--- config.mk ---
export PLATFORM = asap7
export DESIGN_NAME = voice_mixer
export DESIGN_NICKNAME = d
export VERILOG_FILES = /design/src/rtl/voice_mixer.sv
export SDC_FILE = /design/constraint.sdc
export NUM_CORES = 1
export LEC_CHECK = 0
export BUFFER_PORTS_ARGS = -buffer_cell BUFx2_ASAP7_75t_R
export CAP_MARGIN = 20
export CELL_PAD_IN_SITES_DETAIL_PLACEMENT = 1
export CELL_PAD_IN_SITES_GLOBAL_PLACEMENT = 1
export CORE_MARGIN = 2
export CORE_UTILIZATION = 43
export CORNER = WC
export CTS_BUF_LIST = BUFx4_ASAP7_75t_R BUFx8_ASAP7_75t_R BUFx16f_ASAP7_75t_R
export CTS_CLUSTER_DIAMETER = 15
export CTS_CLUSTER_SIZE = 25
export DETAILED_ROUTE_END_ITERATION = 8
export PLACE_DENSITY = 0.8
export SLEW_MARGIN = 20
export SYNTH_ARGS = -nofsm -noshare
export SYNTH_HDL_FRONTEND = slang
export SYNTH_SLANG_ARGS = --single-unit
--- constraint.sdc ---
# times in ps, capacitances in fF
create_clock -name clk_in -period 670 [get_ports clk_in]
set_input_delay 134 -clock clk_in [delete_from_list [all_inputs] [get_ports clk_in]]
set_output_delay 134 -clock clk_in [all_outputs]
set_load 5 [all_outputs]
--- src/rtl/voice_mixer.sv ---
// Voice mixer: on each accepted sample tick, reads one wavetable sample per active
// voice (one BRAM read per cycle) and emits their signed sum as a single mixed sample.
module voice_mixer #(
  parameter int ADDR_WIDTH   = 8,
  parameter int SAMPLE_WIDTH = 8,
  parameter int NUM_NOTES    = 24,
  parameter int NUM_VOICES   = 8,
  parameter int IDX_WIDTH    = 5,
  parameter int BRAM_LATENCY = 2,
  parameter int MIX_WIDTH    = SAMPLE_WIDTH + $clog2(NUM_VOICES)
) (
  input  logic                    clk_in,
  input  logic                    rst_n_in,
  input  logic                    sample_tick_in,
  input  logic [ADDR_WIDTH-1:0]   addr_in [NUM_NOTES],
  input  logic [3:0]              num_voices_in,
  input  logic [IDX_WIDTH-1:0]    active_voices_idx_in [NUM_VOICES],
  output logic [ADDR_WIDTH-1:0]   bram_addr_out,
  input  logic [SAMPLE_WIDTH-1:0] bram_data_in,
  output logic [MIX_WIDTH-1:0]    mix_out,
  output logic                    mix_valid_out,
  output logic                    busy_out,
  output logic                    overrun_out,
  output logic [1:0]              state_dbg_out
);

  typedef enum logic [1:0] {S_IDLE, S_ISSUE, S_DRAIN, S_DONE} state_t;

  localparam int                    SLOT_W   = $clog2(NUM_VOICES);
  localparam logic [3:0]            MAX_N    = 4'(NUM_VOICES);
  localparam logic [IDX_WIDTH-1:0]  NOTE_LIM = IDX_WIDTH'(NUM_NOTES);
  localparam logic [BRAM_LATENCY-1:0] TAG_TOP = BRAM_LATENCY'(1) << (BRAM_LATENCY - 1);

  state_t                  r_state, w_next_state;
  logic [ADDR_WIDTH-1:0]   r_addr [NUM_NOTES];
  logic [IDX_WIDTH-1:0]    r_idx  [NUM_VOICES];
  logic [3:0]              r_n;
  logic [3:0]              r_slot;
  logic [ADDR_WIDTH-1:0]   r_bram_addr;
  logic [BRAM_LATENCY-1:0] r_tag_v;
  logic [BRAM_LATENCY-1:0] r_tag_z;
  logic [MIX_WIDTH-1:0]    r_acc;
  logic [MIX_WIDTH-1:0]    r_mix;
  logic                    r_mix_valid;

  logic [3:0]              w_n;
  logic                    w_tick_ok;
  logic [IDX_WIDTH-1:0]    w_first_idx;
  logic [ADDR_WIDTH-1:0]   w_first_addr;
  logic [IDX_WIDTH-1:0]    w_slot_idx;
  logic                    w_issue;
  logic                    w_issue_zero;
  logic [3:0]              w_next_slot;
  logic [IDX_WIDTH-1:0]    w_next_idx;
  logic [ADDR_WIDTH-1:0]   w_next_addr;
  logic                    w_last_slot;
  logic                    w_ret_live;
  logic [MIX_WIDTH-1:0]    w_sample_ext;
  logic [MIX_WIDTH-1:0]    w_acc_next;

  assign w_n          = (num_voices_in > MAX_N) ? MAX_N : num_voices_in;
  assign w_tick_ok    = sample_tick_in && (r_state == S_IDLE);
  // The first address is taken from the live inputs so slot 0 is on the bus at T+1.
  assign w_first_idx  = active_voices_idx_in[0];
  assign w_first_addr = (w_first_idx < NOTE_LIM) ? addr_in[w_first_idx] : '0;
  assign w_slot_idx   = r_idx[r_slot[SLOT_W-1:0]];
  assign w_issue      = (r_state == S_ISSUE);
  assign w_issue_zero = (w_slot_idx >= NOTE_LIM);
  assign w_next_slot  = r_slot + 4'd1;
  assign w_next_idx   = r_idx[w_next_slot[SLOT_W-1:0]];
  assign w_next_addr  = (w_next_idx < NOTE_LIM) ? r_addr[w_next_idx] : '0;
  assign w_last_slot  = (r_slot == r_n - 4'd1);
  // Oldest tag bit lines up with the data currently returning from the BRAM.
  assign w_ret_live   = r_tag_v[BRAM_LATENCY-1] && !r_tag_z[BRAM_LATENCY-1];
  assign w_sample_ext = {{(MIX_WIDTH-SAMPLE_WIDTH){bram_data_in[SAMPLE_WIDTH-1]}}, bram_data_in};
  assign w_acc_next   = r_acc + (w_ret_live ? w_sample_ext : '0);

  always_comb begin
    w_next_state = r_state;
    case (r_state)
      S_IDLE:  if (sample_tick_in) w_next_state = (w_n != 4'd0) ? S_ISSUE : S_DONE;
      S_ISSUE: if (w_last_slot) w_next_state = S_DRAIN;
      // Leave once the only outstanding tag (if any) is the one returning now.
      S_DRAIN: if ((r_tag_v & ~TAG_TOP) == '0) w_next_state = S_DONE;
      S_DONE:  w_next_state = S_IDLE;
      default: w_next_state = S_IDLE;
    endcase
  end

  always_ff @(posedge clk_in or negedge rst_n_in) begin
    if (!rst_n_in) begin
      r_state     <= S_IDLE;
      r_addr      <= '{default: '0};
      r_idx       <= '{default: '0};
      r_n         <= '0;
      r_slot      <= '0;
      r_bram_addr <= '0;
      r_tag_v     <= '0;
      r_tag_z     <= '0;
      r_acc       <= '0;
      r_mix       <= '0;
      r_mix_valid <= 1'b0;
    end else begin
      r_state     <= w_next_state;
      r_mix_valid <= (w_next_state == S_DONE);
      r_tag_v     <= (r_tag_v << 1) | BRAM_LATENCY'(w_issue);
      r_tag_z     <= (r_tag_z << 1) | BRAM_LATENCY'(w_issue && w_issue_zero);
      r_acc       <= w_tick_ok ? '0 : w_acc_next;
      if (w_tick_ok) begin
        r_addr <= addr_in;
        r_idx  <= active_voices_idx_in;
        r_n    <= w_n;
        r_slot <= '0;
        if (w_n != 4'd0) r_bram_addr <= w_first_addr;
      end
      if (w_issue) begin
        r_slot <= w_next_slot;
        if (!w_last_slot) r_bram_addr <= w_next_addr;
      end
      if (w_next_state == S_DONE) r_mix <= (r_state == S_IDLE) ? '0 : w_acc_next;
    end
  end

  assign bram_addr_out = r_bram_addr;
  assign mix_out       = r_mix;
  assign mix_valid_out = r_mix_valid;
  assign busy_out      = (r_state != S_IDLE);
  assign overrun_out   = sample_tick_in && (r_state != S_IDLE);
  assign state_dbg_out = r_state;

endmodule

==> flow_summary.rst, run 1 <==
.. list-table::
   :header-rows: 1

   * - Metric
     - Value
   * - Result of the run
     - complete, but fails checks
   * - Failing checks
     - negative setup slack
   * - Ratio of cells with drive above 1 in the final layout
     - 33.0%
   * - Category of the most critical setup path
     - reg2reg
   * - Commonest cells in the synthesized netlist
     - AO21x1_ASAP7_75t_R (365), DFFASRHQNx1_ASAP7_75t_R (277), NOR2x1_ASAP7_75t_R (217), OA211x2_ASAP7_75t_R (180), BUFx2_ASAP7_75t_R (140)
   * - Final Max Tran Viols
     - 0
   * - First-pass GRT wire length
     - 11300 um
   * - Gate count of the mapped netlist
     - 1854
   * - DRC violations left
     - 0
   * - Worst hold-check slack
     - 28.9 ps
   * - # port buffers
     - 270
   * - Initial detailed-routing violation count
     - 708
   * - Cell at the root of the clock tree
     - BUFx8_ASAP7_75t_R
   * - Effective utilization at floorplan
     - 43.7%
   * - CTS tree
     - done
   * - Slowest stage delay, CP
     - 120 ps
   * - Post-place instance area
     - 287 um^2
   * - Largest net degree at the start of global routing
     - 80
   * - Total iterations of the first detailed-routing run
     - 4
   * - Register area share after synthesis
     - 41.2%
   * - Area growth from synthesis to final layout
     - 15.4%
   * - Worst-Margin Slew
     - 224 ps
   * - Category of the worst setup path capture point
     - register
   * - Async SR Flop Fraction
     - 100%
   * - Core Rows
     - 89
   * - Synthesized area divided by synthesized cell count
     - 0.137 um^2
   * - Overall power consumption
     - 2.81 mW
   * - Areal power density over the cells
     - 9570 nW/um^2
   * - Final setup skew
     - 11.2 ps
   * - Critical path launch point type
     - register
   * - Worst Path Arrival
     - 757 ps
   * - Maximum net fanout on the critical path
     - 5
   * - Number of synthesized register bits
     - 277
   * - Clock Path Buffers
     - 3
   * - Launch instance of the worst register-to-register path
     - r_tag_v[1]
   * - Gr usage total
     - 11.1%
   * - Num CTS Buffers
     - 15
   * - # setup viols final
     - 1
   * - Vias after detailed routing
     - 20489
   * - Maximum ir drop on the vdd rail
     - 0.00619 V
   * - Static Leak
     - 2650 nW
   * - Deepest level of the CTS H-tree
     - 1
   * - Final wirelength
     - 7740 um
   * - Most common cell in the synthesized netlist
     - AO21x1_ASAP7_75t_R
   * - Count of cell types in the netlist
     - 41
   * - Core footprint
     - 583 um^2
   * - Quantity of hold-fixing buffers added after cts
     - 0
   * - RSZ-0062 raised after global routing
     - yes
   * - Final critical path time including I/O delays and setup
     - 673 ps
   * - Die outline width
     - 28.3 um
   * - Most used DFF post-synth
     - DFFASRHQNx1_ASAP7_75t_R
   * - Post-detailed-route count of antenna-violating nets
     - 0
   * - Routability-driven placement congestion ratio
     - 0.599
   * - Number of global-route vias before repair
     - 18574
   * - Hold violation count in the final report
     - 0
   * - Worst EP required
     - 755 ps
   * - I/O pin count
     - 271
   * - Ordered list of cells on the worst path
     - OR4x1 > BUFx2 > BUFx2 > MAJx2 > OA211x2 > OR4x1 > AO32x1 > NAND3x2 > XNOR2x2 > OAI22x1
   * - Area of the mapped netlist
     - 255 um^2
   * - Setup ws final
     - -2.54 ps
   * - Hold WC Path Type
     - in2async
   * - Source-to-sink clock delay at the later pin of the worst-skew pair
     - 123 ps
   * - Final-layout fill cell count
     - 3988
   * - Worst rel slew slack
     - 30.2%
   * - Ratio of routed vias to standard cells
     - 8.11
   * - Accumulated negative setup slack
     - -2.54 ps
   * - Die height
     - 28.3 um
   * - Share of the synthesized area in the top cell type
     - 41.2%
   * - Number of sinks handled by clock tree synthesis
     - 277
   * - Max stage delay cell, worst path
     - DFFASRHQNx1_ASAP7_75t_R
   * - Worst setup timing slack at the placement stage
     - -36.9 ps
   * - Clk pin slew, worst setup/hold paths
     - 25 ps
   * - Cell type with the highest aggregate area in the netlist
     - DFFASRHQNx1_ASAP7_75t_R
   * - Top area cells in the synthesized netlist
     - DFFASRHQNx1_ASAP7_75t_R (41%), AO21x1_ASAP7_75t_R (13%), OA211x2_ASAP7_75t_R (8.2%), NOR2x1_ASAP7_75t_R (7.5%), AOI211x1_ASAP7_75t_R (4.8%)
   * - Final std cell area, no fill
     - 294 um^2
   * - Routed wire length per instance
     - 3.06 um
   * - Dpl hpwl
     - 5740 um
   * - Net total in the final layout
     - 2597
   * - Overall die area
     - 803 um^2
   * - Aggregate global routing overflow
     - 0
   * - Number of violations of the max-capacitance limit
     - 0
   * - Crit. Startpoint
     - r_tag_v[1]
   * - FMAX
     - 1490 MHz
   * - Warning count from the yosys run
     - 1
   * - Antenna cells
     - 0
   * - Final Cycle Share
     - 100%
[routing by layer]
| metal | track usage (%) | up-vias | wire length [um] | share of wire (%) |
|---|---|---|---|---|
| M1 | - | 7161 | - | - |
| M2 | 25.8 | 11597 | 2740 | 35 |
| M3 | 22.2 | 1512 | 3680 | 48 |
| M4 | 3.63 | 217 | 979 | 13 |
| M5 | 2.71 | 2 | 338 | 4.4 |
| M6 | 0 | 0 | 0 | 0 |
| M7 | 0 | - | 0 | 0 |
[final timing paths]
check                         endpoint  slack [ps]  cells after the start
min in group clk_in        r_addr[159]          42                      2
min                           r_acc[4]          29                      1
max                         mix_out[7]          -3                     10
max in group asynchronous   r_tag_z[1]         427                      2
max reg2reg                 mix_out[7]          -3                     10
min reg2reg                 r_tag_z[1]          70                      1
[worst max-delay path, delay by kind of cell, from the launching register on]
family | cells | cell delay [ps]
fa+ha+maj | 1 | 48
xor+xnor | 1 | 64
simple gates | 3 | 191
compound gates | 3 | 139
buf+inv | 2 | 74
flops | 1 | 120
[flip-flops by register name, summed over array words and instances, names as in the netlist, 2 cells and up]
register and count:
bram_addr_out 8, mix_out 11, r_acc 11, r_addr 192, r_idx 40, r_n 4, r_slot 4, r_tag_v 2
r_tag_z 2, state_dbg_out 2
[through the flow]
| step | util (%) | instances |
|---|---|---|
| floorplan | - | 2130 |
| global placement | 49.2 | 2495 |
| detailed placement | 49.2 | 2495 |
| CTS | 50.2 | 2513 |
| global route | 50.4 | 2527 |
| finish | 50.4 | 2527 |
[area by class of cell]
class | instances | area, um^2 | share of cell area [%]
clock buffers | 15 | 4.37 | 1.49
clock inverters | 2 | 0.700 | 0.238
inverters | 118 | 5.29 | 1.80
tie cells | 277 | 12.1 | 4.12
well taps | 178 | 5.19 | 1.77
flip-flops and latches | 277 | 105 | 35.7
repair buffers | 358 | 28.6 | 9.73
multi-input cells | 1302 | 133 | 45.1
[power by group]
group | leakage, nW | total, mW | switching (mW) | internal [mW]
Clock | 101 | 0.245 | 0.134 | 0.111
Sequential | 641 | 0.819 | 0.160 | 0.659
Combinational | 1910 | 1.75 | 0.883 | 0.863
Total | 2650 | 2.81 | 1.18 | 1.63
[cells in the final DEF (no fill, tap or decap), drive strengths merged, types with 6 or more instances in the layout]
cell / n
AND3: 35
OR3: 72
NAND2: 77
OA22: 6
BUF: 373
AO21: 365
OAI22: 7
DFFASRHQN: 277
NOR2: 218
AOI211: 70
OR2: 23
OA31: 8
OAI21: 12
OR4: 12
AOI21: 27
AND2: 109
TIEHI: 277
OA21: 33
XNOR2: 18
INV: 118
OA211: 180
[repair_timing]
action                     4_1_cts  5_1_grt
setup endpoints to repair        8       12
pin swaps                        0        9
setup buffers                    1       12
gates resized for setup          3       11
[cell families (layout without fill, tap and decap cells)]
| family | Yosys count | after routing | share of synthesized area (%) |
|---|---|---|---|
| compound gates | 725 | 725 | 31.2 |
| xor+xnor | 21 | 21 | 1.32 |
| fa+ha+maj | 2 | 2 | 0.132 |
| buf+inv | 274 | 493 | 6.76 |
| flops | 277 | 277 | 41.2 |
| other cells | 1 | 277 | 0.0172 |
| simple gates | 554 | 554 | 19.4 |
No activity file was read; power rests on OpenSTA's default activity.
==> run 2: changes to the inputs <==
CAP_MARGIN = 40   (was 20)
RECOVER_POWER = 50   (was default)
SETUP_SLACK_MARGIN = 5.0   (was default)
==> run 2 against run 1 <==
Compared with the run above:
- the run ends with max-slew violations unresolved
- flip-flop and latch count unchanged
- core utilization grew 0.067 points
- clock skew down 0.58 ps
- final cell count up 0.32%
- power grew 0.13%
- die area did not move
- cell area rose by 0.13%
- via count about the same
==> flow_summary.rst, run 2 (synthesis gave the netlist of run 1 again) <==
.. list-table::
   :header-rows: 1

   * - Metric
     - Value
   * - Result of the run
     - complete, but fails checks
   * - Failing checks
     - max-slew violations
   * - # port buffers
     - 270 (unchanged)
   * - RSZ-0062 raised after global routing
     - yes
   * - Areal power density over the cells
     - 9570 nW/um^2 (about the same)
   * - Overall die area
     - 803 um^2 (unchanged)
   * - Number of global-route vias before repair
     - 18483 (-0.49%)
   * - Effective utilization at floorplan
     - 43.7% (unchanged)
   * - Number of violations of the max-capacitance limit
     - 0 (unchanged)
   * - Crit path buffers/inverters
     - 3 (+1)
   * - Clk pin slew, worst setup/hold paths
     - 29 ps (+3 ps)
   * - R2R Path End
     - mix_out[7]
   * - Final Cycle Share
     - 97.4% (-2.9 points)
   * - Post-place instance area
     - 288 um^2 (+0.27%)
   * - Ratio of cells with drive above 1 in the final layout
     - 33.4% (+0.35 points)
   * - M4 track demand over resource in global routing
     - 3.81% (+0.18 points)
   * - Worst setup timing slack at the placement stage
     - -16.1 ps (+20.9 ps)
   * - CTS tree
     - done
   * - Cell at the root of the clock tree
     - BUFx8_ASAP7_75t_R
   * - Final wirelength
     - 7870 um (+1.7%)
   * - Deepest level of the CTS H-tree
     - 1 (unchanged)
   * - Worst-Margin Slew
     - 497 ps (+273 ps)
   * - Number of sinks handled by clock tree synthesis
     - 277 (unchanged)
   * - Ratio of routed vias to standard cells
     - 8.09 (-0.27%)
   * - Hold violation count in the final report
     - 0 (unchanged)
   * - Maximum net fanout on the critical path
     - 4 (-1)
   * - Largest net degree at the start of global routing
     - 74 (-7.5%)
   * - Net total in the final layout
     - 2604 (+0.27%)
   * - Gr usage total
     - 11.2% (+0.11 points)
   * - M3 usage in global routing
     - 22.5% (+0.29 points)
   * - Area growth from synthesis to final layout
     - 15.5%
   * - Final standard cell utilization of the core
     - 50.5% (+0.067 points)
   * - Dpl hpwl
     - 5750 um (+0.15%)
   * - Worst Path Arrival
     - 736 ps (-21 ps)
   * - Initial detailed-routing violation count
     - 571 (-19%)
   * - Peak-usage layer in the global routing report
     - M2
   * - Post-route non-filler standard cell count
     - 2535 (+0.32%)
   * - Worst rel slew slack
     - -55.3% (-85 points)
   * - Source-to-sink clock delay at the later pin of the worst-skew pair
     - 122 ps (about the same)
   * - Antenna cells
     - 0 (unchanged)
   * - Worst EP required
     - 753 ps (about the same)
   * - Final std cell area, no fill
     - 294 um^2 (+0.13%)
   * - Total iterations of the first detailed-routing run
     - 5 (+1)
   * - HP Start
     - addr_in[119]
   * - Register-to-register path setup slack
     - 17 ps (+20 ps)
   * - Category of the most critical setup path
     - reg2reg
   * - Routability-driven placement congestion ratio
     - 0.591 (-1.4%)
   * - End point of the most critical hold path
     - r_addr[119]
   * - Die outline width
     - 28.3 um (unchanged)
   * - DRC violations left
     - 0 (unchanged)
   * - Number of flip-flops in the largest register
     - 192 (unchanged)
   * - Number of cell instances on the worst register-to-register path
     - 11 (+1)
   * - Final setup skew
     - 10.7 ps (-0.581 ps)
   * - Category of the worst setup path capture point
     - register
   * - Cell type group with the largest total delay on the critical path
     - compound AO/OA/AOI/OAI gates
   * - Post-detailed-route count of antenna-violating nets
     - 0 (unchanged)
   * - Setup ws final
     - 17.1 ps (+19.7 ps)
   * - Overall power consumption
     - 2.81 mW (+0.13%)
   * - Num CTS Buffers
     - 15 (unchanged)
   * - Final critical path time including I/O delays and setup
     - 653 ps (-19.7 ps)
   * - Core Rows
     - 89 (unchanged)
   * - Ordered list of cells on the worst path
     - INVx2 > OR4x1 > BUFx3 > BUFx2 > OA211x2 > OA211x2 > OR4x1 > AO32x1 > NAND3x2 > XNOR2x2 > OAI22x1
   * - Critical path launch point type
     - register
   * - Aggregate global routing overflow
     - 0 (unchanged)
   * - Number of placed instances with taps included
     - 2502 (+0.28%)
   * - Final-layout fill cell count
     - 4011 (+0.58%)
   * - Hold Path Stages
     - 2
   * - Die height
     - 28.3 um (unchanged)
   * - I/O pin count
     - 271 (unchanged)
   * - Maximum ir drop on the vdd rail
     - 0.00383 V (-38%)
   * - Core footprint
     - 583 um^2 (unchanged)
   * - Max stage delay cell, worst path
     - DFFASRHQNx1_ASAP7_75t_R
   * - Largest Register
     - r_addr
   * - Routed wire length per instance
     - 3.10 um (+1.4%)
   * - Top library cells by usage in the layout, fill and taps aside
     - AO21x1_ASAP7_75t_R (365), BUFx2_ASAP7_75t_R (318), DFFASRHQNx1_ASAP7_75t_R (277), TIEHIx1_ASAP7_75t_R (277), NOR2x1_ASAP7_75t_R (215)
   * - FMAX
     - 1530 MHz (+3.0%)
   * - M2 track utilization from global routing
     - 26.0% (+0.15 points)
   * - # setup viols final
     - 0 (-1)
   * - Slowest stage delay, CP
     - 98 ps (-21 ps)
   * - Final Max Tran Viols
     - 255 (+255)
   * - Hold WC Path Type
     - in2reg
   * - Most common cell after layout, fill and taps aside
     - AO21x1_ASAP7_75t_R
   * - Registers with the most flip-flops
     - r_addr (192), r_idx (40)
   * - Clock Path Buffers
     - 3 (unchanged)
   * - Launch instance of the worst register-to-register path
     - r_tag_z[1]
   * - First-pass GRT wire length
     - 11300 um (+0.56%)
   * - Vias after detailed routing
     - 20499 (+0.049%)
   * - Static Leak
     - 2660 nW (+0.31%)
## run 2: how the worst max path moves through the flow
stage	startpoint	endpoint	cells after the start
after floorplan	r_tag_z[1]	mix_out[10]	14
after global placement	bram_data_in[0]	mix_out[8]	14
after detailed placement	bram_data_in[0]	mix_out[8]	14
after CTS	r_slot[0]	bram_addr_out[7]	11
after global routing	r_tag_z[1]	mix_out[8]	13
final	r_tag_z[1]	mix_out[7]	11
## run 2: cell type report
type / instances / area [um^2] / share of cell area, %
inverter: 118 / 5.34 / 1.81
tap: 178 / 5.19 / 1.76
timing repair buffer: 365 / 29.0 / 9.85
tie: 277 / 12.1 / 4.12
clock buffer: 15 / 4.37 / 1.49
sequential: 277 / 105 / 35.7
multi-input combinational: 1302 / 133 / 45.1
clock inverter: 3 / 0.525 / 0.178
## run 2: routing by layer
metal / wire [um] / up-vias
M4: 976 / 209
M5: 331 / 2
M3: 3730 / 1483
M1: - / 7176
M6: 0 / 0
M2: 2840 / 11629
M7: 0 / -
## run 2: timing repair
action,4_1_cts,5_1_grt
gates resized for setup,1,24
pin swaps,0,15
endpoints found under the setup margin,2,12
hold buffers,0,0
cloned,0,4
setup buffers,0,11
## run 2: per-stage QoR
step           setup TNS [ps]  hold WS (ps)
6_report                    0          41.2
2_1_floorplan               0          67.2
4_1_cts                     0          17.1
3_3_place_gp            -11.6          67.7
3_5_place_dp            -31.8          68.9
5_1_grt                 -1.10          35.0
## run 2: where the power goes
| part | switching (mW) | leakage (nW) | internal (mW) |
|---|---|---|---|
| logic | 0.892 | 1920 | 0.861 |
| registers | 0.157 | 641 | 0.659 |
| clock network | 0.132 | 101 | 0.111 |
